This design was run with modified .lib files in place of the original ASAP7 PDK's. Gate delays, capacitances and power were changed (see the excerpt below), so these are not the results of the original ASAP7. The PDK's .lef, .gds and wire RC files are unchanged.

`config.mk`:
```
export PLATFORM = asap7
export DESIGN_NAME = cla_seq_adder_flat
export DESIGN_NICKNAME = d
export VERILOG_FILES = /design/src/rtl/cla_seq_adder_if.sv /design/src/rtl/cla_seq_adder.sv /design/src/flat_wrapper.sv
export SDC_FILE = /design/constraint.sdc
export NUM_CORES = 1
export LEC_CHECK = 0
export BC_NLDM_LIB_FILES = /design/modified/asap7sc7p5t_AO_RVT_FF_nldm_211120.lib /design/modified/asap7sc7p5t_INVBUF_RVT_FF_nldm_220122.lib /design/modified/asap7sc7p5t_OA_RVT_FF_nldm_211120.lib /design/modified/asap7sc7p5t_SIMPLE_RVT_FF_nldm_211120.lib /design/modified/asap7sc7p5t_SEQ_RVT_FF_nldm_220123.lib
export BUFFER_PORTS_ARGS = -buffer_cell BUFx2_ASAP7_75t_R
export CAP_MARGIN = 30
export CORE_MARGIN = 1.5
export CORE_UTILIZATION = 64
export CORNER = BC
export CTS_BUF_LIST = BUFx4_ASAP7_75t_R BUFx8_ASAP7_75t_R
export DETAILED_ROUTE_END_ITERATION = 12
export PLACE_DENSITY = 0.88
export SYNTH_ARGS = -nofsm -noshare
export SYNTH_HDL_FRONTEND = slang
export SYNTH_SLANG_ARGS = --single-unit
```
`constraint.sdc`:
```
# times in ps, capacitances in fF
create_clock -name clk -period 1090 [get_ports clk]
set_input_delay 54.5 -clock clk [delete_from_list [all_inputs] [get_ports clk]]
set_output_delay 54.5 -clock clk [all_outputs]
set_load 10 [all_outputs]
```
`src/rtl/cla_seq_adder_if.sv`:
```
// ----------------------------------------------------------------------------
// cla_seq_adder_if
//   Request/response bundle for cla_seq_adder.
//   Request  : in_valid/in_ready handshake carrying a, b, ci, sub.
//   Response : out_valid/out_ready handshake carrying sum, co, zero
//              (and ovf when CLA_SEQ_OVF_EN is defined).
//   Modports : master = issuer/consumer side, slave = adder side.
// ----------------------------------------------------------------------------
interface cla_seq_adder_if #(
    parameter int WIDTH = 32
);
    logic             in_valid;
    logic             in_ready;
    logic [WIDTH-1:0] a;
    logic [WIDTH-1:0] b;
    logic             ci;
    logic             sub;
    logic             out_valid;
    logic             out_ready;
    logic [WIDTH-1:0] sum;
    logic             co;
    logic             zero;
`ifdef CLA_SEQ_OVF_EN
    logic             ovf;

    modport master (output in_valid, a, b, ci, sub, out_ready,
                    input  in_ready, out_valid, sum, co, zero, ovf);
    modport slave  (input  in_valid, a, b, ci, sub, out_ready,
                    output in_ready, out_valid, sum, co, zero, ovf);
`else
    modport master (output in_valid, a, b, ci, sub, out_ready,
                    input  in_ready, out_valid, sum, co, zero);
    modport slave  (input  in_valid, a, b, ci, sub, out_ready,
                    output in_ready, out_valid, sum, co, zero);
`endif
endinterface

```
`src/rtl/cla_seq_adder.sv`:
```
// ----------------------------------------------------------------------------
// cla_seq_adder
//   Multi-cycle WIDTH-bit adder/subtractor. One 8-bit carry-lookahead slice is
//   reused every cycle, LSB slice first, with the carry registered between
//   cycles. Result is presented with a valid/ready handshake.
//
//   Ports:
//     clk  - clock, rising edge
//     rst  - synchronous active-high reset
//     bus  - cla_seq_adder_if.slave
//            in_valid/in_ready, a, b, ci, sub   (request)
//            out_valid/out_ready, sum, co, zero (response)
//            ovf                                (only with CLA_SEQ_OVF_EN)
//
//   Parameters:
//     WIDTH - operand width, multiple of 8, >= 8
//     SLICE - bits per cycle, fixed at 8 (matches cla8)
//
//   Optional feature macro: CLA_SEQ_OVF_EN adds the signed-overflow flag ovf.
// ----------------------------------------------------------------------------

// 8-bit carry-lookahead slice. Every carry is formed directly as a
// sum-of-products of generate/propagate terms and cin, not rippled.
module cla8 (
    input  logic [7:0] x,
    input  logic [7:0] y,
    input  logic       cin,
    output logic [7:0] s,
    output logic       c7,    // carry into bit 7
    output logic       cout   // carry out of bit 7
);
    logic [7:0] g;
    logic [7:0] p;
    logic [8:0] c;
    logic       t;
    logic       pp;

    always_comb begin
        g    = x & y;
        p    = x ^ y;
        c    = '0;
        t    = 1'b0;
        pp   = 1'b0;
        c[0] = cin;
        for (int i = 0; i < 8; i++) begin
            // c[i+1] = g[i] | p[i]g[i-1] | p[i]p[i-1]g[i-2] | ... | p[i..0]cin
            t  = g[i];
            pp = p[i];
            for (int j = i - 1; j >= 0; j--) begin
                t  = t | (pp & g[j]);
                pp = pp & p[j];
            end
            c[i+1] = t | (pp & cin);
        end
        s    = p ^ c[7:0];
        c7   = c[7];
        cout = c[8];
    end
endmodule

module cla_seq_adder #(
    parameter int WIDTH = 32,
    parameter int SLICE = 8
) (
    input  logic           clk,
    input  logic           rst,
    cla_seq_adder_if.slave bus
);
    localparam int N  = WIDTH / SLICE;
    // At least one counter bit so WIDTH == 8 still has a legal vector.
    localparam int CW = (N > 1) ? $clog2(N) : 1;

    typedef enum logic [1:0] {IDLE, RUN, DONE} state_t;

    state_t           state_q, state_d;
    logic [CW-1:0]    cnt_q;
    logic [WIDTH-1:0] a_q;
    logic [WIDTH-1:0] b_q;      // already inverted for subtract
    logic             carry_q;
    logic [WIDTH-1:0] sum_q;
    logic             co_q;
    logic             zero_q;
`ifdef CLA_SEQ_OVF_EN
    logic             ovf_q;
`endif

    logic             in_ready_c;
    logic             out_valid_c;
    logic             last;
    logic [SLICE-1:0] a_sl;
    logic [SLICE-1:0] b_sl;
    logic [SLICE-1:0] s_sl;
    logic             c7_sl;
    logic             cout_sl;
    logic [WIDTH-1:0] sum_nx;

    assign last = (cnt_q == CW'(N - 1));

    // ---------------- FSM next-state / handshake outputs ----------------
    always_comb begin
        state_d     = state_q;
        in_ready_c  = 1'b0;
        out_valid_c = 1'b0;
        case (state_q)
            IDLE: begin
                in_ready_c = 1'b1;
                if (bus.in_valid) state_d = RUN;
            end
            RUN: begin
                if (last) state_d = DONE;
            end
            DONE: begin
                out_valid_c = 1'b1;
                if (bus.out_ready) state_d = IDLE;
            end
            default: state_d = IDLE;
        endcase
    end

    always_ff @(posedge clk) begin
        if (rst) state_q <= IDLE;
        else     state_q <= state_d;
    end

    // Not ready while reset is being applied, even though the state is IDLE.
    assign bus.in_ready  = in_ready_c & ~rst;
    assign bus.out_valid = out_valid_c;

    // ---------------- slice select / write-back ----------------
    always_comb begin
        a_sl   = '0;
        b_sl   = '0;
        sum_nx = sum_q;
        for (int k = 0; k < N; k++) begin
            if (cnt_q == CW'(k)) begin
                a_sl = a_q[k*SLICE +: SLICE];
                b_sl = b_q[k*SLICE +: SLICE];
                sum_nx[k*SLICE +: SLICE] = s_sl;
            end
        end
    end

    cla8 u_slice (
        .x    (a_sl),
        .y    (b_sl),
        .cin  (carry_q),
        .s    (s_sl),
        .c7   (c7_sl),
        .cout (cout_sl)
    );

    // ---------------- datapath registers ----------------
    always_ff @(posedge clk) begin
        if (rst) begin
            cnt_q   <= '0;
            a_q     <= '0;
            b_q     <= '0;
            carry_q <= 1'b0;
            sum_q   <= '0;
            co_q    <= 1'b0;
            zero_q  <= 1'b0;
`ifdef CLA_SEQ_OVF_EN
            ovf_q   <= 1'b0;
`endif
        end else begin
            case (state_q)
                IDLE: begin
                    if (bus.in_valid) begin
                        // Subtract is A + ~B + 1: fold the inversion and the +1
                        // into the latched operand and initial carry.
                        a_q     <= bus.a;
                        b_q     <= bus.sub ? ~bus.b : bus.b;
                        carry_q <= bus.sub | bus.ci;
                        cnt_q   <= '0;
                    end
                end
                RUN: begin
                    sum_q   <= sum_nx;
                    carry_q <= cout_sl;
                    if (last) begin
                        co_q   <= cout_sl;
                        zero_q <= (sum_nx == '0);
`ifdef CLA_SEQ_OVF_EN
                        ovf_q  <= c7_sl ^ cout_sl;
`endif
                    end else begin
                        cnt_q <= cnt_q + 1'b1;
                    end
                end
                default: ;
            endcase
        end
    end

    assign bus.sum  = sum_q;
    assign bus.co   = co_q;
    assign bus.zero = zero_q;
`ifdef CLA_SEQ_OVF_EN
    assign bus.ovf  = ovf_q;
`endif

endmodule
```
`src/flat_wrapper.sv`:
```
// flat-port wrapper written by rule: the top's interface ports become plain ports
module cla_seq_adder_flat 
#(
    parameter int WIDTH = 32,
    parameter int SLICE = 8
)
  (clk, rst, bus_in_valid, bus_a, bus_b, bus_ci, bus_sub, bus_out_ready, bus_in_ready, bus_out_valid, bus_sum, bus_co, bus_zero);
  cla_seq_adder_if #(.WIDTH(WIDTH)) bus_i ();
  input  logic clk;
  input  logic rst;
  input wire logic [$bits(bus_i.in_valid)-1:0] bus_in_valid;
  input wire logic [$bits(bus_i.a)-1:0] bus_a;
  input wire logic [$bits(bus_i.b)-1:0] bus_b;
  input wire logic [$bits(bus_i.ci)-1:0] bus_ci;
  input wire logic [$bits(bus_i.sub)-1:0] bus_sub;
  input wire logic [$bits(bus_i.out_ready)-1:0] bus_out_ready;
  output wire logic [$bits(bus_i.in_ready)-1:0] bus_in_ready;
  output wire logic [$bits(bus_i.out_valid)-1:0] bus_out_valid;
  output wire logic [$bits(bus_i.sum)-1:0] bus_sum;
  output wire logic [$bits(bus_i.co)-1:0] bus_co;
  output wire logic [$bits(bus_i.zero)-1:0] bus_zero;
  assign bus_i.in_valid = bus_in_valid;
  assign bus_i.a = bus_a;
  assign bus_i.b = bus_b;
  assign bus_i.ci = bus_ci;
  assign bus_i.sub = bus_sub;
  assign bus_i.out_ready = bus_out_ready;
  assign bus_in_ready = bus_i.in_ready;
  assign bus_out_valid = bus_i.out_valid;
  assign bus_sum = bus_i.sum;
  assign bus_co = bus_i.co;
  assign bus_zero = bus_i.zero;
  cla_seq_adder #(.WIDTH(WIDTH), .SLICE(SLICE)) u_core (.clk(clk), .rst(rst), .bus(bus_i));
endmodule
```
`asap7_excerpts/config.mk`:
```
# From asap7/config.mk (excerpt)
# A value set with ?= is a default, which the design's own settings replace.
export DONT_USE_CELLS          = *x1p*_ASAP7* *xp*_ASAP7*
export DONT_USE_CELLS          += SDF* ICG*
export MIN_ROUTING_LAYER       ?= M2
export MIN_CLK_ROUTING_LAYER   ?= M4
export MAX_ROUTING_LAYER       ?= M7
```
`asap7_excerpts/tech.lef`:
```
# From asap7/lef/asap7_tech_1x_201209.lef (excerpt)
LAYER M2
  TYPE ROUTING ;
  DIRECTION HORIZONTAL ;
  WIDTH 0.018 ;
  PITCH 0.045 0.036 ;
END M2
LAYER M3
  TYPE ROUTING ;
  DIRECTION VERTICAL ;
  PITCH 0.036 ;
  WIDTH 0.018 ;
END M3
LAYER M4
  TYPE ROUTING ;
  DIRECTION HORIZONTAL ;
  PITCH 0.048 ;
  WIDTH 0.024 ;
END M4
LAYER M5
  TYPE ROUTING ;
  DIRECTION VERTICAL ;
  PITCH 0.048 ;
  WIDTH 0.024 ;
END M5
LAYER M6
  TYPE ROUTING ;
  DIRECTION HORIZONTAL ;
  PITCH 0.064 ;
  WIDTH 0.032 ;
END M6
LAYER M7
  TYPE ROUTING ;
  DIRECTION VERTICAL ;
  PITCH 0.064 ;
  WIDTH 0.032 ;
  TYPE ROUTING ;
  DIRECTION VERTICAL ;
END M7
# From asap7/lef/asap7sc7p5t_28_R_1x_220121a.lef (excerpt)
SITE asap7sc7p5t
  CLASS CORE ;
  SIZE 0.054 BY 0.270 ;
END asap7sc7p5t
```
`asap7_excerpts/setRC.tcl`:
```
# From asap7/setRC.tcl (excerpt)
# kohm/um and fF/um, for estimates until the routed wires are extracted.
set_layer_rc -layer M2 -resistance 4.62311E-02 -capacitance 1.84542E-01
set_layer_rc -layer M3 -resistance 3.63251E-02 -capacitance 1.53955E-01
set_layer_rc -layer M4 -resistance 2.03083E-02 -capacitance 1.89434E-01
set_layer_rc -layer M5 -resistance 1.93005E-02 -capacitance 1.71593E-01
set_layer_rc -layer M6 -resistance 1.18619E-02 -capacitance 1.76146E-01
set_layer_rc -layer M7 -resistance 1.25311E-02 -capacitance 1.47030E-01
set_wire_rc -signal -resistance 3.23151E-02 -capacitance 1.73323E-01
set_wire_rc -clock -resistance 5.13971E-02 -capacitance 1.44549E-01
```
`asap7_excerpts/modified/cells.lib`:
```
/* modified .lib: these are not the original PDK's values */
/* An excerpt, not the whole library; the values are the modified ones that the flow read. It holds,
   for a selection of cell families, the type with the most instances after synthesis of the first
   run. It also covers part of the worst setup path after synthesis of the first run. Delay tables
   are given for some arcs of that path, cut to the rows and columns near its slews and loads.
   Further tables are examples, with their first few index points only. Units and nominal
   conditions, the same in each file, are given once. Other cells, attributes and tables are
   omitted. */
/* /design/modified/asap7sc7p5t_AO_RVT_FF_nldm_211120.lib (modified) */
library (asap7sc7p5t_AO_RVT_FF_nldm_211120) {
  delay_model : table_lookup;
  capacitive_load_unit (1,ff);
  leakage_power_unit : "1pW";
  time_unit : "1ps";
  voltage_unit : "1V";
  nom_voltage : 0.77;
  lu_table_template (delay_template_7x7_x1) {
    variable_1 : input_net_transition;
    variable_2 : total_output_net_capacitance;
  }
  cell (AO21x1_ASAP7_75t_R) {
    area : 0.08748;
    leakage_power () {
      value : 66.4322;
    }
    pin (Y) {
      direction : output;
      function : "(A1 * A2) + (B)";
    }
    pin (A1) {
      direction : input;
      capacitance : 0.496006;
    }
    pin (A2) {
      direction : input;
      capacitance : 0.507338;
    }
    pin (B) {
      direction : input;
      capacitance : 0.50757;
    }
  }
  cell (AO31x2_ASAP7_75t_R) {
    area : 0.23328;
    pin (Y) {
      direction : output;
      function : "(A1 * A2 * A3) + (B)";
      timing () {
        related_pin : "A3";
        timing_sense : positive_unate;
        timing_type : combinational;
        cell_rise (delay_template_7x7_x1) {
          index_1 ("10, 20");
          index_2 ("1.44, 2.88");
          values ( \
            "12.1275, 13.9886", \
            "13.004, 14.8734" \
          );
        }
      }
    }
    pin (A1) {
      direction : input;
      capacitance : 0.989288;
    }
    pin (A2) {
      direction : input;
      capacitance : 0.926136;
    }
    pin (A3) {
      direction : input;
      capacitance : 0.91808;
    }
    pin (B) {
      direction : input;
      capacitance : 0.796777;
    }
  }
}
/* /design/modified/asap7sc7p5t_INVBUF_RVT_FF_nldm_220122.lib (modified) */
library (asap7sc7p5t_INVBUF_RVT_FF_nldm_211120) {
  lu_table_template (delay_template_7x7_x1) {
    variable_1 : input_net_transition;
    variable_2 : total_output_net_capacitance;
  }
  cell (BUFx2_ASAP7_75t_R) {
    area : 0.0729;
    leakage_power () {
      value : 65.2339;
    }
    pin (Y) {
      direction : output;
      function : "A";
    }
    pin (A) {
      direction : input;
      capacitance : 0.502027;
    }
  }
  cell (BUFx6f_ASAP7_75t_R) {
    area : 0.1458;
    pin (Y) {
      direction : output;
      function : "A";
      timing () {
        related_pin : "A";
        timing_sense : positive_unate;
        timing_type : combinational;
        cell_fall (delay_template_7x7_x1) {
          index_1 ("20, 40");
          index_2 ("2.88, 5.76, 11.52");
          values ( \
            "16.2762, 17.9039, 20.5871", \
            "20.6462, 22.3641, 25.1717" \
          );
        }
      }
    }
    pin (A) {
      direction : input;
      capacitance : 1.15985;
    }
  }
  cell (INVx1_ASAP7_75t_R) {
    area : 0.04374;
    leakage_power () {
      value : 34.8993;
    }
    pin (Y) {
      direction : output;
      function : "!A";
    }
    pin (A) {
      direction : input;
      capacitance : 0.683716;
    }
  }
  cell (INVx2_ASAP7_75t_R) {
    area : 0.05832;
    pin (Y) {
      direction : output;
      function : "!A";
      timing () {
        related_pin : "A";
        timing_sense : negative_unate;
        timing_type : combinational;
        cell_fall (delay_template_7x7_x1) {
          index_1 ("5, 10, 20");
          index_2 ("1.44, 2.88, 5.76, 11.52");
          values ( \
            "3.98209, 5.52193, 8.5343, 14.5162", \
            "4.97412, 6.85323, 9.92937, 15.9258", \
            "6.25478, 8.76263, 12.5944, 18.6992" \
          );
        }
      }
    }
    pin (A) {
      direction : input;
      capacitance : 1.32045;
    }
  }
}
/* /design/modified/asap7sc7p5t_OA_RVT_FF_nldm_211120.lib (modified) */
library (asap7sc7p5t_OA_RVT_FF_nldm_211120) {
  lu_table_template (delay_template_7x7_x1) {
    variable_1 : input_net_transition;
    variable_2 : total_output_net_capacitance;
  }
  power_lut_template (power_template_7x7_x1) {
    variable_1 : input_transition_time;
    variable_2 : total_output_net_capacitance;
  }
  cell (OA211x2_ASAP7_75t_R) {
    area : 0.11664;
    leakage_power () {
      value : 68.1194;
    }
    pin (Y) {
      direction : output;
      function : "(A1 * B * C) + (A2 * B * C)";
      internal_power () {
        related_pin : "C";
        when : "(!A1 * A2 * B)";
        rise_power (power_template_7x7_x1) {
          index_1 ("5, 10, 20");
          index_2 ("1.44, 2.88, 5.76");
          values ( \
            "0.16931, 0.173736, 0.180548", \
            "0.16774, 0.172016, 0.178887", \
            "0.165791, 0.169403, 0.171511" \
          );
        }
      }
    }
    pin (A1) {
      direction : input;
      capacitance : 0.487049;
    }
    pin (A2) {
      direction : input;
      capacitance : 0.513377;
    }
    pin (B) {
      direction : input;
      capacitance : 0.393315;
    }
    pin (C) {
      direction : input;
      capacitance : 0.402535;
    }
  }
  cell (OA21x2_ASAP7_75t_R) {
    area : 0.10206;
    pin (Y) {
      direction : output;
      function : "(A1 * B) + (A2 * B)";
      timing () {
        related_pin : "A2";
        timing_sense : positive_unate;
        timing_type : combinational;
        cell_fall (delay_template_7x7_x1) {
          index_1 ("5, 10, 20");
          index_2 ("1.44, 2.88");
          values ( \
            "21.4513, 24.6073", \
            "23.2256, 26.3168", \
            "27.0355, 30.1417" \
          );
        }
      }
    }
    pin (A1) {
      direction : input;
      capacitance : 0.556521;
    }
    pin (A2) {
      direction : input;
      capacitance : 0.583641;
    }
    pin (B) {
      direction : input;
      capacitance : 0.572689;
    }
  }
}
/* /design/modified/asap7sc7p5t_SIMPLE_RVT_FF_nldm_211120.lib (modified) */
library (asap7sc7p5t_SIMPLE_RVT_FF_nldm_250407) {
  lu_table_template (delay_template_7x7) {
    variable_1 : input_net_transition;
    variable_2 : total_output_net_capacitance;
  }
  power_lut_template (power_template_7x7) {
    variable_1 : input_transition_time;
    variable_2 : total_output_net_capacitance;
  }
  cell (AND2x2_ASAP7_75t_R) {
    area : 0.08748;
    cell_leakage_power : 86.82;
    leakage_power () {
      value : 86.82;
    }
    pin (Y) {
      direction : output;
      function : "(A * B)";
    }
    pin (A) {
      direction : input;
      capacitance : 0.576838;
    }
    pin (B) {
      direction : input;
      capacitance : 0.588551;
    }
  }
  cell (AND4x1_ASAP7_75t_R) {
    area : 0.10206;
    pin (Y) {
      direction : output;
      function : "(A * B * C * D)";
      timing () {
        related_pin : "C";
        timing_sense : positive_unate;
        timing_type : combinational;
        cell_rise (delay_template_7x7) {
          index_1 ("10, 20, 40");
          index_2 ("0.72, 1.44, 2.88");
          values ( \
            "21.76, 24.6193, 29.4045", \
            "23.1822, 26.0342, 30.8158", \
            "25.3588, 28.3023, 33.1908" \
          );
        }
      }
    }
    pin (A) {
      direction : input;
      capacitance : 0.670742;
    }
    pin (B) {
      direction : input;
      capacitance : 0.626136;
    }
    pin (C) {
      direction : input;
      capacitance : 0.624353;
    }
    pin (D) {
      direction : input;
      capacitance : 0.642657;
    }
  }
  cell (FAx1_ASAP7_75t_R) {
    area : 0.20412;
    pin (CON) {
      direction : output;
      function : "(!A * !B) + (!A * !CI) + (!B * !CI)";
    }
    pin (SN) {
      direction : output;
      function : "(A * B * !CI) + (A * !B * CI) + (!A * B * CI) + (!A * !B * !CI)";
      timing () {
        related_pin : "CI";
        timing_sense : non_unate;
        timing_type : combinational;
        cell_fall (delay_template_7x7) {
          index_1 ("20, 40");
          index_2 ("1.44, 2.88");
          values ( \
            "35.4264, 51.583", \
            "40.5882, 57.086" \
          );
        }
      }
    }
    pin (A) {
      direction : input;
      capacitance : 1.81852;
    }
    pin (B) {
      direction : input;
      capacitance : 1.99536;
    }
    pin (CI) {
      direction : input;
      capacitance : 1.46965;
    }
  }
  cell (MAJx2_ASAP7_75t_R) {
    area : 0.13122;
    cell_leakage_power : 124.44;
    leakage_power () {
      value : 124.44;
    }
    pin (Y) {
      direction : output;
      function : "(A * B) + (A * C) + (B * C)";
    }
    pin (A) {
      direction : input;
      capacitance : 0.587479;
    }
    pin (B) {
      direction : input;
      capacitance : 1.11312;
    }
    pin (C) {
      direction : input;
      capacitance : 0.958583;
    }
  }
  cell (NAND2x1_ASAP7_75t_R) {
    area : 0.08748;
    cell_leakage_power : 59.8787;
    leakage_power () {
      value : 59.8787;
    }
    pin (Y) {
      direction : output;
      function : "(!A) + (!B)";
      internal_power () {
        related_pin : "B";
        rise_power (power_template_7x7) {
          index_1 ("5, 10, 20");
          index_2 ("0.72, 1.44, 2.88");
          values ( \
            "0.240863, 0.263341, 0.283908", \
            "0.219681, 0.239183, 0.261867", \
            "0.212193, 0.223859, 0.239511" \
          );
        }
      }
    }
    pin (A) {
      direction : input;
      capacitance : 0.992662;
    }
    pin (B) {
      direction : input;
      capacitance : 0.994106;
    }
  }
  cell (NAND3x1_ASAP7_75t_R) {
    area : 0.16038;
    pin (Y) {
      direction : output;
      function : "(!A) + (!B) + (!C)";
      timing () {
        related_pin : "B";
        timing_sense : negative_unate;
        timing_type : combinational;
        cell_rise (delay_template_7x7) {
          index_1 ("5, 10, 20");
          index_2 ("0.72, 1.44, 2.88");
          values ( \
            "11.9003, 14.5025, 19.5421", \
            "13.8831, 16.5064, 21.5995", \
            "17.8336, 20.7419, 25.8744" \
          );
        }
      }
    }
    pin (A) {
      direction : input;
      capacitance : 1.30703;
    }
    pin (B) {
      direction : input;
      capacitance : 1.2714;
    }
    pin (C) {
      direction : input;
      capacitance : 1.22674;
    }
  }
  cell (NOR2x1_ASAP7_75t_R) {
    area : 0.08748;
    cell_leakage_power : 23.8539;
    leakage_power () {
      value : 23.8539;
    }
    pin (Y) {
      direction : output;
      function : "(!A * !B)";
      timing () {
        related_pin : "A";
        timing_sense : negative_unate;
        timing_type : combinational;
        cell_rise (delay_template_7x7) {
          index_1 ("5, 10, 20");
          index_2 ("0.72, 1.44");
          values ( \
            "7.34494, 9.38989", \
            "8.66425, 10.7745", \
            "10.3639, 12.8799" \
          );
        }
      }
    }
    pin (A) {
      direction : input;
      capacitance : 0.980496;
    }
    pin (B) {
      direction : input;
      capacitance : 0.993771;
    }
  }
  cell (OR2x2_ASAP7_75t_R) {
    area : 0.08748;
    cell_leakage_power : 66.2154;
    leakage_power () {
      value : 66.2154;
    }
    pin (Y) {
      direction : output;
      function : "(A) + (B)";
      timing () {
        related_pin : "A";
        timing_sense : positive_unate;
        timing_type : combinational;
        cell_rise (delay_template_7x7) {
          index_1 ("5, 10, 20");
          index_2 ("1.44, 2.88, 5.76");
          values ( \
            "9.71292, 11.3145, 14.1379", \
            "10.7742, 12.3716, 15.2003", \
            "12.7744, 14.3718, 17.193" \
          );
        }
      }
    }
    pin (A) {
      direction : input;
      capacitance : 0.407624;
    }
    pin (B) {
      direction : input;
      capacitance : 0.40615;
    }
  }
  cell (XOR2x2_ASAP7_75t_R) {
    area : 0.16038;
    cell_leakage_power : 93.0548;
    leakage_power () {
      value : 93.0548;
    }
    pin (Y) {
      direction : output;
      function : "(A * !B) + (!A * B)";
      timing () {
        related_pin : "A";
        timing_sense : non_unate;
        timing_type : combinational;
        cell_rise (delay_template_7x7) {
          index_1 ("5, 10, 20");
          index_2 ("1.44, 2.88, 5.76");
          values ( \
            "17.3685, 19.3123, 22.6213", \
            "18.4717, 20.4187, 23.727", \
            "20.3905, 22.339, 25.6494" \
          );
        }
      }
    }
    pin (A) {
      direction : input;
      capacitance : 0.816577;
    }
    pin (B) {
      direction : input;
      capacitance : 0.887027;
    }
  }
}
/* /design/modified/asap7sc7p5t_SEQ_RVT_FF_nldm_220123.lib (modified) */
library (asap7sc7p5t_SEQ_RVT_FF_nldm_220123) {
  lu_table_template (delay_template_7x7) {
    variable_1 : input_net_transition;
    variable_2 : total_output_net_capacitance;
  }
  power_lut_template (passive_power_template_7x1) {
    variable_1 : input_transition_time;
  }
  cell (DFFHQNx1_ASAP7_75t_R) {
    area : 0.2916;
    leakage_power () {
      value : 155.219;
    }
    pin (QN) {
      direction : output;
      function : "IQN";
      timing () {
        related_pin : "CLK";
        timing_sense : non_unate;
        timing_type : rising_edge;
        cell_fall (delay_template_7x7) {
          index_1 ("5, 10");
          index_2 ("1.44, 2.88, 5.76");
          values ( \
            "30.4207, 35.3307, 42.8617", \
            "31.7195, 36.6307, 44.1609" \
          );
        }
      }
    }
    pin (CLK) {
      direction : input;
      capacitance : 0.417608;
      internal_power () {
        when : "(!D * !QN)";
        fall_power (passive_power_template_7x1) {
          index_1 ("5, 10, 20");
          values ( \
            "0.715339, 0.709565, 0.704426" \
          );
        }
      }
    }
    pin (D) {
      direction : input;
      capacitance : 0.49708;
    }
    ff (IQN,IQNN) {
      clocked_on : "CLK";
      next_state : "!D";
    }
  }
}
```
(results with the modified .lib)
[Cells and area after synthesis of the first run, for the excerpt's cell types]
Cells by type
  OA211x2: count 112, area of all instances 13.064 sq um
  DFFHQNx1: count 103, area of all instances 30.035 sq um
  NAND2x1: count 90, area of all instances 7.873 sq um
  INVx1: count 69, area of all instances 3.018 sq um
  AO21x1: count 48, area of all instances 4.199 sq um
  BUFx2: count 47, area of all instances 3.426 sq um
  AND2x2: count 30, area of all instances 2.624 sq um
  XOR2x2: count 23, area of all instances 3.689 sq um
  NOR2x1: count 16, area of all instances 1.400 sq um
  OR2x2: count 14, area of all instances 1.225 sq um
  AND4x1: count 9, area of all instances 0.919 sq um
  OA21x2: count 7, area of all instances 0.714 sq um
  MAJx2: count 4, area of all instances 0.525 sq um
  FAx1: count 3, area of all instances 0.612 sq um
  INVx2: count 3, area of all instances 0.175 sq um
  NAND3x1: count 2, area of all instances 0.321 sq um
  BUFx6f: count 2, area of all instances 0.292 sq um
  AO31x2: count 1, area of all instances 0.233 sq um
  types not in the excerpt (20): count 109, area of all instances 14.624 sq um
  all cells: count 692, area of all instances 88.967 sq um

[Slew, load and delay along the worst setup path after synthesis of the first run]
Ideal clock, no wire load.
Launch
  path type: flip-flop to flip-flop
  launch clock arrival: 0.0 ps
Arc by arc
  DFFHQNx1: pins CLK->QN, transitions rise->fall, input slew 0.0 ps, load capacitance 4.27 fF, cell delay 37.7 ps
  BUFx6f: pins A->Y, transitions fall->fall, input slew 26.6 ps, load capacitance 7.37 fF, cell delay 20.1 ps
  OA21x2: pins A2->Y, transitions fall->fall, input slew 10.2 ps, load capacitance 2.43 fF, cell delay 25.4 ps
  NAND3x1: pins B->Y, transitions fall->rise, input slew 13.4 ps, load capacitance 0.62 fF, cell delay 14.9 ps
  AND4x1: pins C->Y, transitions rise->rise, input slew 19.6 ps, load capacitance 0.58 fF, cell delay 22.6 ps
  OA21x2: pins A2->Y, transitions rise->rise, input slew 9.6 ps, load capacitance 3.57 fF, cell delay 25.5 ps
  INVx2: pins A->Y, transitions rise->fall, input slew 18.9 ps, load capacitance 3.28 fF, cell delay 9.1 ps
  FAx1: pins CI->CON, transitions fall->rise, input slew 11.1 ps, load capacitance 1.47 fF, cell delay 17.2 ps
  FAx1: pins CI->SN, transitions rise->fall, input slew 28.9 ps, load capacitance 2.63 fF, cell delay 51.2 ps
  INVx1: pins A->Y, transitions fall->rise, input slew 40.1 ps, load capacitance 1.21 fF, cell delay 12.6 ps
  AND4x1: pins C->Y, transitions rise->rise, input slew 15.2 ps, load capacitance 0.39 fF, cell delay 21.2 ps
  OA211x2: pins B->Y, transitions rise->rise, input slew 8.4 ps, load capacitance 0.57 fF, cell delay 24.1 ps
  AND5x1: pins E->Y, transitions rise->rise, input slew 9.7 ps, load capacitance 0.57 fF, cell delay 29.2 ps
  AND5x1: pins E->Y, transitions rise->rise, input slew 11.4 ps, load capacitance 0.62 fF, cell delay 29.6 ps
  AND4x1: pins C->Y, transitions rise->rise, input slew 11.7 ps, load capacitance 0.92 fF, cell delay 22.8 ps
  AO31x2: pins A3->Y, transitions rise->rise, input slew 11.5 ps, load capacitance 0.50 fF, cell delay 11.0 ps
At the end point
  arrival: 374.1 ps
  data required time: 1077.3 ps
  path slack: 703.3 ps

(results with the modified .lib)
==> impl_metrics.env, run 1 <==
export IMPL_status="finished, final reports clean"
export IMPL_synthesis_nets=765
export IMPL_die_h_um=14.8
export IMPL_share_comb_of_total_power_pct=31.8
export IMPL_grt_use_m3_pct=20.4
export IMPL_clkPwrFrac_pct=20.4
export IMPL_p_sw_mw=0.102
export IMPL_gr_usage_m2_pct=22.2
export IMPL_worst_r2r_endpoint="u_core.bus.zero$_SDFFE_PP0P_"
export IMPL_cts_sinks=103
export IMPL_hold_depth=3
export IMPL_relSlewSlack_pct=42.3
export IMPL_drt_iter0_drc=243
export IMPL_diodes=0
export IMPL_postCtsSetupRepairBufs=0
export IMPL_async_reset_ff_share_pct=0
export IMPL_route_m3_wl_um=865
export IMPL_grt_max_degree=99
export IMPL_vias=6366
export IMPL_grt_usage_pct=10.1
export IMPL_clock_root_buffer="BUFx4"
export IMPL_drc=0
export IMPL_routabilityCongestion=0.551
export IMPL_busiest_layer="M2"
export IMPL_start_util_pct=65.1
export IMPL_vdd_drop_max_mv=1.30
export IMPL_cts_resized_gates=0
export IMPL_clk_pin_slew_ps=18
export IMPL_whs_endpoint="u_core.state_q[1]$_SDFFE_PP0P_"
export IMPL_grt_overflow_total=0
export IMPL_fin_area_sq_um=96.7
export IMPL_viasPerCell=7.52
export IMPL_yosysMostFrequentCell="OA211x2"
export IMPL_rrSetupSlack_ps=557
export IMPL_first_global_vias=5870
export IMPL_end_kind="flop"
export IMPL_finalWirelength_um=1780
export IMPL_fmax_ghz=1.88
export IMPL_p_leak_nw=52.0
export IMPL_drv_slew=0
export IMPL_ys_ff_latch=103
export IMPL_drt_wirelength_per_cell_um=2.11
export IMPL_yosysTopAreaCell="DFFHQNx1"
export IMPL_startpoint_type="flop"
export IMPL_rr_worst_depth=15
export IMPL_core_sq_um=137
export IMPL_fin_nets=830
export IMPL_cp_required_ps=1132
export IMPL_fin_crit_sh_pct=48.9
export IMPL_internal_power_mw=0.232
export IMPL_synth_seq_area_share_pct=33.8
export IMPL_hp_class="in2reg"
export IMPL_clock_latency_ps=46
export IMPL_ios=106
export IMPL_hold_viol=0
export IMPL_cts_tree="built"
export IMPL_holdBufCountCts=0
export IMPL_placed_area_sq_um=95.2
export IMPL_io_buffers=105
export IMPL_r2r_start="u_core.cnt_q[1]$_SDFFE_PP0P_"
export IMPL_final_antenna_net_count=0
export IMPL_worst_pin_slew_ps=185
export IMPL_p_sw_share_pct=30.5
export IMPL_multi_input_area_sq_um=51.5
export IMPL_fp_dieW_um=14.8
export IMPL_syn_inst=692
export IMPL_fill_cells=712
export IMPL_first_pass_iters=4
export IMPL_crit_fanout=33
export IMPL_ys_warn_count=1
export IMPL_clockBufferDepth=2
export IMPL_die_area_sq_um=219
export IMPL_synth_commonest_cells="OA211x2 (112), DFFHQNx1 (103), NAND2x1 (90), INVx1 (69), AO21x1 (48)"
export IMPL_netlist_area_sq_um=89.0
export IMPL_cts_inserted_buffers=9
export IMPL_hold_start="bus_out_ready"
export IMPL_dp_hpwl_um=1350
export IMPL_htree_levels=3
export IMPL_grt_first_pass_wirelength_um=2820
export IMPL_post_route_cells_drive_above_1_share_pct=45.8
export IMPL_regArea_sq_um=30.0
export IMPL_fin_worst_skew_ps=2.53
export IMPL_ys_flop_type="DFFHQNx1"
export IMPL_synth_cell_types=38
export IMPL_rsz0062_at_grt="no"
export IMPL_m2_length_um=647
export IMPL_pwr_share_seq_pct=47.8
export IMPL_grt_use_m4_pct=2.90
export IMPL_drv_cap=0
export IMPL_fin_crit_ps=533
export IMPL_path_class="reg2reg"
export IMPL_setup_viol=0
export IMPL_holdWs_ps=18.9
export IMPL_yosys_top_cells_area="DFFHQNx1 (34%), OA211x2 (15%), NAND2x1 (8.8%)"
export IMPL_syn_to_final_growth_pct=8.64
export IMPL_finalCoreUtilization_pct=70.7
export IMPL_finalSetupTns_ps=0
export IMPL_cp_arrival_ps=575
export IMPL_avgSynthCellArea_sq_um=0.129
export IMPL_worstSetupStartpoint="u_core.cnt_q[1]$_SDFFE_PP0P_"
export IMPL_powerDensity_nw_per_um2=3460
export IMPL_m4_length_um=197
export IMPL_row_count=43
export IMPL_synth_top_area_share_pct=33.8
[state kept, by name, summed over array words and instances (netlist names)]
name             cells
u_core.bus.co        1
u_core.state_q       2
u_core.a_q          32
u_core.b_q          32
u_core.carry_q       1
u_core.cnt_q         2
u_core.bus.sum      32
u_core.bus.zero      1
[power groups by stage]
stage	sequential [mW]	clock [mW]	combinational (mW)
3_3_place_gp	0.165	0	0.104
4_1_cts	0.160	0.0684	0.106
6_report	0.160	0.0683	0.106
2_1_floorplan	0.162	0	0.0918
5_1_grt	0.160	0.0727	0.111
3_5_place_dp	0.165	0	0.105
[kinds of logic (layout without fill, tap and decap cells)]
logic type      Yosys count  after routing  synth area share, %
fa+ha+maj                 7              7                 1.28
buf+inv                 126            194                 8.33
xor+xnor                 43             43                 7.77
flops                   103            103                 33.8
compound gates          214            214                 28.7
simple gates            199            199                 20.2
[cells in the final DEF (no fill, tap or decap), drive strengths merged, types with 15 or more instances in the layout]
master	instances
OA211	112
NOR2	16
AO21	48
XNOR2	20
AND3	15
DFFHQN	103
XOR2	23
INV	73
NAND2	90
BUF	121
AND2	32
[worst max-delay path by stage]
stage / endpoint / slack [ps]
detailed placement: u_core.bus.zero$_SDFFE_PP0P_ / 568
CTS: u_core.bus.zero$_SDFFE_PP0P_ / 572
global route: u_core.bus.zero$_SDFFE_PP0P_ / 547
global placement: u_core.bus.zero$_SDFFE_PP0P_ / 577
floorplan: u_core.bus.zero$_SDFFE_PP0P_ / 703
finish: u_core.bus.zero$_SDFFE_PP0P_ / 557
[cell type report]
| class | count | area share [%] |
|---|---|---|
| timing repair buffer | 108 | 8.19 |
| multi-input combinational | 463 | 53.3 |
| clock inverter | 1 | 0.0754 |
| inverter | 72 | 3.30 |
| tap | 86 | 2.59 |
| clock buffer | 13 | 1.45 |
| sequential | 103 | 31.1 |
[routing by layer]
metal  up-vias  share of wire (%)
M2        3355                 36
M1        2509                  -
M4          81                 11
M5           0                4.1
M3         421                 49
M7           -                  0
M6           0                  0
[stage by stage]
step	worst slack [ps]	instances	power (mW)
2_1_floorplan	703	692	0.254
3_3_place_gp	577	832	0.269
3_5_place_dp	568	832	0.270
4_1_cts	572	846	0.334
5_1_grt	547	846	0.344
6_report	557	846	0.335
[critical path: stages, from the launching register on]
cell and delay [ps]:
DFFHQNx1 80, INVx1 78, NOR2x1 28, NAND3x1 25, AND4x1 24, OA21x2 26
INVx2 10, FAx1 18, FAx1 59, INVx1 16, AND4x1 23, OA211x2 25
AND5x1 30, AND5x1 30, AND4x1 24, AO31x2 11
Note: power is estimated with default switching activity, not from simulation.
==> run 2, diff against run 1 <==
--- a/config.mk
+++ b/config.mk
@@ -9,11 +9,11 @@
 export BUFFER_PORTS_ARGS = -buffer_cell BUFx2_ASAP7_75t_R
 export CAP_MARGIN = 30
 export CORE_MARGIN = 1.5
-export CORE_UTILIZATION = 64
+export CORE_UTILIZATION = 59
 export CORNER = BC
 export CTS_BUF_LIST = BUFx4_ASAP7_75t_R BUFx8_ASAP7_75t_R
 export DETAILED_ROUTE_END_ITERATION = 12
-export PLACE_DENSITY = 0.88
+export PLACE_DENSITY = 0.83
 export SYNTH_ARGS = -nofsm -noshare
 export SYNTH_HDL_FRONTEND = slang
 export SYNTH_SLANG_ARGS = --single-unit
==> constraint.sdc (replaced) <==
# times in ps, capacitances in fF
create_clock -name clk -period 520 [get_ports clk]
set_input_delay 26 -clock clk [delete_from_list [all_inputs] [get_ports clk]]
set_output_delay 26 -clock clk [all_outputs]
set_load 10 [all_outputs]
(results with the modified .lib)
==> run 2 against run 1 <==
Effect of this change: fmax increased by 22%; count of clock-buffer cells in the layout decreased by 1; cell area increased by 1.4%; power increased by 110%; first-iteration DRC count increased by 16%; global-route usage decreased by 0.49 points; worst hold slack got worse by 16 ps; utilization decreased by 4.9 points; via count increased by 1.7%; sequential power increased by 110%; clock power increased by 120%; non-clock buffer count increased by 14; largest cell class unchanged; highest routed layer unchanged.
==> impl_metrics.env, run 2 (synthesized netlist as in run 1, its figures left out) <==
export IMPL_crit_fanout=17
export IMPL_finalWirelength_um=1830
export IMPL_die_area_sq_um=233
export IMPL_regArea_sq_um=30.0
export IMPL_multi_input_area_sq_um=51.5
export IMPL_route_m3_wl_um=903
export IMPL_hold_viol=0
export IMPL_start_util_pct=59.7
export IMPL_dp_hpwl_um=1400
export IMPL_cp_arrival_ps=476
export IMPL_cts_sinks=103
export IMPL_pre_cts_ws_ps=87.1
export IMPL_fin_crit_ps=435
export IMPL_cp_required_ps=561
export IMPL_routabilityCongestion=0.572
export IMPL_setup_slack_ps=84.9
export IMPL_io_buffers=105
export IMPL_drt_iter0_drc=281
export IMPL_row_count=45
export IMPL_p_leak_nw=52.9
export IMPL_diodes=0
export IMPL_viasPerCell=7.48
export IMPL_finalSetupTns_ps=0
export IMPL_final_antenna_net_count=0
export IMPL_startpoint_type="flop"
export IMPL_end_kind="flop"
export IMPL_finalPower_mw=0.710
export IMPL_drv_slew=0
export IMPL_final_cell_mix="BUFx2 (115), OA211x2 (112), DFFHQNx1 (103)"
export IMPL_grt_overflow_total=0
export IMPL_drt_wirelength_per_cell_um=2.11
export IMPL_fmax_ghz=2.30
export IMPL_grt_max_degree=98
export IMPL_fill_cells=759
export IMPL_path_class="reg2reg"
export IMPL_first_pass_iters=5
export IMPL_clk_pin_slew_ps=20
export IMPL_drv_cap=0
export IMPL_fin_crit_sh_pct=83.7
export IMPL_cts_inserted_buffers=9
export IMPL_status="finished, final reports clean"
export IMPL_worst_pin_slew_ps=178
export IMPL_m2_length_um=692
export IMPL_finalCoreUtilization_pct=65.8
export IMPL_rsz0062_at_grt="no"
export IMPL_ios=106
export IMPL_clockBufferDepth=2
export IMPL_post_route_cells_drive_above_1_share_pct=46.9
export IMPL_clock_latency_ps=49
export IMPL_powerDensity_nw_per_um2=7240
export IMPL_grt_usage_pct=9.56
export IMPL_m4_length_um=137
export IMPL_dp_cells=840
export IMPL_clock_root_buffer="BUFx4"
export IMPL_hp_class="in2reg"
export IMPL_core_sq_um=149
export IMPL_vias=6475
export IMPL_grt_first_pass_wirelength_um=2880
export IMPL_instances_no_fill=866
export IMPL_fin_worst_skew_ps=3.35
export IMPL_drc=0
export IMPL_vdd_drop_max_mv=2.24
export IMPL_cts_tree="built"
export IMPL_syn_to_final_growth_pct=10.2
export IMPL_first_global_vias=6014
export IMPL_relSlewSlack_pct=44.2
export IMPL_final_common_cell="BUFx2"
export IMPL_fp_dieW_um=15.3
export IMPL_htree_levels=3
export IMPL_setup_viol=0
export IMPL_die_h_um=15.3
export IMPL_postCtsSetupRepairBufs=0
export IMPL_fin_nets=844
[run 2: changes by cell type in the layout (fill, tap and decap cells not counted)]
cell / before / now
BUFx6f: 0 / 1
BUFx4: 12 / 11
INVx4: 0 / 2
BUFx3: 3 / 6
INVx3: 1 / 2
BUFx2: 105 / 115
[run 2: layout make-up]
| cell class | instances | share of cell area [%] |
|---|---|---|
| multi-input combinational | 463 | 52.6 |
| timing repair buffer | 122 | 9.23 |
| sequential | 103 | 30.6 |
| tap | 90 | 2.68 |
| clock buffer | 12 | 1.32 |
| clock inverter | 4 | 0.327 |
| inverter | 72 | 3.26 |
[run 2: stage by stage]
step	instance area (sq um)	hold WS, ps
after floorplan	89.0	29.0
after global placement	95.7	34.7
after detailed placement	95.7	35.4
after CTS	97.6	1.61
after global routing	98.1	0.0896
final	98.1	2.52
[run 2: critical path, cell delays in order, from the launching register on]
cell      delay [ps]
DFFHQNx1          61
INVx1             45
NOR2x1            21
NAND3x1           22
AND4x1            24
OA21x2            27
INVx2             10
FAx1              18
FAx1              29
BUFx3             18
INVx1              8
AND4x1            22
OA211x2           25
AND5x1            30
AND5x1            30
AND4x1            23
AO31x2            11
[run 2: final timing paths]
kind | from | end | slack [ps] | cells after the start
worst max-delay path | u_core.cnt_q[1]$_SDFFE_PP0P_ | u_core.bus.zero$_SDFFE_PP0P_ | 85 | 16
worst min-delay path | bus_a[7] | u_core.a_q[7]$_SDFFE_PP0P_ | 3 | 2
worst max register to register | u_core.cnt_q[1]$_SDFFE_PP0P_ | u_core.bus.zero$_SDFFE_PP0P_ | 85 | 16
worst min register to register | u_core.bus.sum[1]$_SDFFE_PP0P_ | u_core.bus.sum[1]$_SDFFE_PP0P_ | 36 | 1
[run 2: repair_timing]
item                                   4_1_cts  5_1_grt
hold buffers                                 4        6
endpoints found under the hold margin        6        6
gates resized for setup                      0        0
[run 2: where the power goes]
part	switching [mW]	total (mW)	internal (mW)
Clock	0.0881	0.151	0.0624
Combinational	0.119	0.226	0.107
Sequential	0.0163	0.334	0.317
Total	0.223	0.710	0.487
[run 2: per-layer routing]
metal  global-route usage, %  vias up  share of wire (%)
M1                         -     2538                  -
M2                      20.7     3500                 38
M3                      19.5      370                 49
M4                      2.55       67                7.5
M5                      3.80        0                5.2
M6                         0        0                  0
M7                         0        -                  0
==> run 3, diff against run 2 <==
--- a/config.mk
+++ b/config.mk
@@ -9,11 +9,11 @@
 export BUFFER_PORTS_ARGS = -buffer_cell BUFx2_ASAP7_75t_R
 export CAP_MARGIN = 30
 export CORE_MARGIN = 1.5
-export CORE_UTILIZATION = 59
+export CORE_UTILIZATION = 54
 export CORNER = BC
 export CTS_BUF_LIST = BUFx4_ASAP7_75t_R BUFx8_ASAP7_75t_R
 export DETAILED_ROUTE_END_ITERATION = 12
-export PLACE_DENSITY = 0.83
+export PLACE_DENSITY = 0.8
 export SYNTH_ARGS = -nofsm -noshare
 export SYNTH_HDL_FRONTEND = slang
 export SYNTH_SLANG_ARGS = --single-unit
==> constraint.sdc (replaced) <==
# times in ps, capacitances in fF
create_clock -name clk -period 375 [get_ports clk]
set_input_delay 18.75 -clock clk [delete_from_list [all_inputs] [get_ports clk]]
set_output_delay 18.75 -clock clk [all_outputs]
set_load 10 [all_outputs]
(results with the modified .lib)
==> run 3 against run 2 <==
Effect of this change: count of clock-buffer cells in the layout up 1; non-clock buffer count up 32; worst hold slack better by 2.5 ps; sequential share of layout area down 0.96 points; routed wire length up 2.2%; utilization down 3.5 points; global-route usage down 0.46 points; sequential power up 38%; clock skew up 0.17 ps; clock power up 48%; power up 43%; largest power group unchanged.
==> impl_metrics.env, run 3 (synthesized netlist as in run 1, its figures left out) <==
export IMPL_fin_worst_skew_ps=3.53
export IMPL_clkPwrFrac_pct=22.0
export IMPL_rrSetupSlack_ps=6
export IMPL_routabilityCongestion=0.569
export IMPL_setup_viol=0
export IMPL_drv_slew=0
export IMPL_row_count=47
export IMPL_drv_cap=0
export IMPL_p_sw_share_pct=30.8
export IMPL_share_comb_of_total_power_pct=32.7
export IMPL_startpoint_type="flop"
export IMPL_die_area_sq_um=251
export IMPL_rsz0062_at_grt="yes"
export IMPL_holdWs_ps=5.01
export IMPL_crit_chain="BUFx3, OA21x2, NAND3x1, AND4x1, OA21x2, INVx2, FAx1, FAx1, INVx1, AND2x2, AO21x1, AND4x1, AND5x1, AND5x1, AND4x1, AO31x2"
export IMPL_cp_arrival_ps=410
export IMPL_syn_to_final_growth_pct=13.8
export IMPL_final_antenna_net_count=0
export IMPL_dp_cells=854
export IMPL_grt_max_degree=98
export IMPL_cts_sinks=103
export IMPL_viasPerCell=7.31
export IMPL_first_pass_iters=4
export IMPL_htree_levels=3
export IMPL_crit_path_top_delay_cell="DFFHQNx2"
export IMPL_hold_depth=4
export IMPL_finalPower_mw=1.02
export IMPL_end_kind="flop"
export IMPL_vdd_drop_max_mv=2.60
export IMPL_fin_crit_sh_pct=98.3
export IMPL_route_m3_wl_um=873
export IMPL_path_common_cell="AND4x1"
export IMPL_instances_no_fill=902
export IMPL_cp_required_ps=416
export IMPL_finalCoreUtilization_pct=62.4
export IMPL_fin_crit_ps=369
export IMPL_clockBufferDepth=2
export IMPL_start_util_pct=54.8
export IMPL_final_cell_mix="BUFx2 (134), OA211x2 (112), DFFHQNx1 (102)"
export IMPL_drt_wirelength_per_cell_um=2.07
export IMPL_diodes=0
export IMPL_hp_class="in2reg"
export IMPL_crit_fanout=6
export IMPL_clock_root_buffer="BUFx4"
export IMPL_internal_power_mw=0.705
export IMPL_grt_first_pass_wirelength_um=2960
export IMPL_drc=0
export IMPL_cts_inserted_buffers=9
export IMPL_pwr_share_seq_pct=45.3
export IMPL_placed_area_sq_um=96.9
export IMPL_dp_hpwl_um=1440
export IMPL_drt_iter0_drc=250
export IMPL_fin_nets=876
export IMPL_crit_cells=16
export IMPL_fin_area_sq_um=101
export IMPL_worst_r2r_endpoint="u_core.bus.zero$_SDFFE_PP0P_"
export IMPL_ios=106
export IMPL_status="finished, final reports clean"
export IMPL_whs_endpoint="u_core.state_q[1]$_SDFFE_PP0P_"
export IMPL_die_h_um=15.8
export IMPL_clk_pin_slew_ps=20
export IMPL_relSlewSlack_pct=39.3
export IMPL_m2_length_um=732
export IMPL_clock_latency_ps=48
export IMPL_vias=6598
export IMPL_final_common_cell="BUFx2"
export IMPL_slowest_delay_ps=47
export IMPL_critPathTopFamily="simple AND/OR/NAND/NOR gates"
export IMPL_powerDensity_nw_per_um2=10100
export IMPL_io_buffers=105
export IMPL_grt_usage_pct=9.10
export IMPL_first_global_vias=6129
export IMPL_grt_overflow_total=0
export IMPL_p_sw_mw=0.313
export IMPL_core_sq_um=162
export IMPL_path_class="reg2reg"
export IMPL_path_buf_inv=3
export IMPL_hold_start="rst"
export IMPL_hold_viol=0
export IMPL_fmax_ghz=2.71
export IMPL_fp_dieW_um=15.8
export IMPL_top_layer_used="M5"
export IMPL_worst_pin_slew_ps=194
export IMPL_r2r_start="u_core.cnt_q[0]$_SDFFE_PP0P_"
export IMPL_finalWirelength_um=1870
export IMPL_p_leak_nw=55.2
export IMPL_cts_tree="built"
export IMPL_post_route_cells_drive_above_1_share_pct=49.4
export IMPL_rr_worst_depth=16
export IMPL_m4_length_um=162
[run 3: power by group through the flow]
stage / combinational (mW) / sequential (mW) / clock, mW
CTS: 0.328 / 0.461 / 0.224
global placement: 0.316 / 0.476 / 0
floorplan: 0.267 / 0.472 / 0
global route: 0.347 / 0.463 / 0.235
detailed placement: 0.322 / 0.476 / 0
finish: 0.333 / 0.461 / 0.224
[run 3: per-layer routing]
| metal | global-route usage, % | vias to the layer above |
|---|---|---|
| M3 | 17.5 | 397 |
| M7 | 0 | - |
| M2 | 20.7 | 3516 |
| M6 | 0 | 0 |
| M4 | 2.85 | 82 |
| M5 | 3.38 | 0 |
| M1 | - | 2603 |
[run 3: stage by stage]
| stage | TNS [ps] | setup WS (ps) |
|---|---|---|
| 2_1_floorplan | -3.88 | -3.88 |
| 3_3_place_gp | 0 | 5.11 |
| 3_5_place_dp | -3.55 | -3.55 |
| 4_1_cts | 0 | 4.68 |
| 5_1_grt | -5.47 | -5.47 |
| 6_report | 0 | 6.27 |
[run 3: area by class of cell]
class	instances	area [sq um]
Clock buffer	13	1.55
Clock inverter	3	0.262
Fill cell	822	61.1
Inverter	72	3.22
Multi-Input combinational cell	463	51.6
Sequential cell	103	30.0
Tap cell	94	2.74
Timing Repair Buffer	154	11.8
[run 3: worst register-to-register path, stage delays in order, from the launching register on]
cell,delay (ps)
DFFHQNx2,47
BUFx3,19
OA21x2,25
NAND3x1,13
AND4x1,23
OA21x2,24
INVx2,7
FAx1,20
FAx1,40
INVx1,12
AND2x2,16
AO21x1,9
AND4x1,19
AND5x1,30
AND5x1,27
AND4x1,22
AO31x2,11
[run 3: worst max-delay path by stage]
stage,startpoint,to,slack [ps]
global placement,u_core.cnt_q[0]$_SDFFE_PP0P_,u_core.bus.zero$_SDFFE_PP0P_,5
floorplan,u_core.cnt_q[0]$_SDFFE_PP0P_,u_core.bus.zero$_SDFFE_PP0P_,-4
finish,u_core.cnt_q[0]$_SDFFE_PP0P_,u_core.bus.zero$_SDFFE_PP0P_,6
global route,u_core.cnt_q[0]$_SDFFE_PP0P_,u_core.bus.zero$_SDFFE_PP0P_,-5
detailed placement,u_core.cnt_q[0]$_SDFFE_PP0P_,u_core.bus.zero$_SDFFE_PP0P_,-4
CTS,u_core.cnt_q[0]$_SDFFE_PP0P_,u_core.bus.zero$_SDFFE_PP0P_,5
[run 3: repair_timing]
item | in CTS | in global routing
gates resized for setup | 1 | 6
endpoints found under the hold margin | 30 | 0
endpoints found under the setup margin | 1 | 1
pin swaps | 0 | 3
hold buffers | 28 | 0
cloned | 0 | 1
setup buffers | 0 | 3
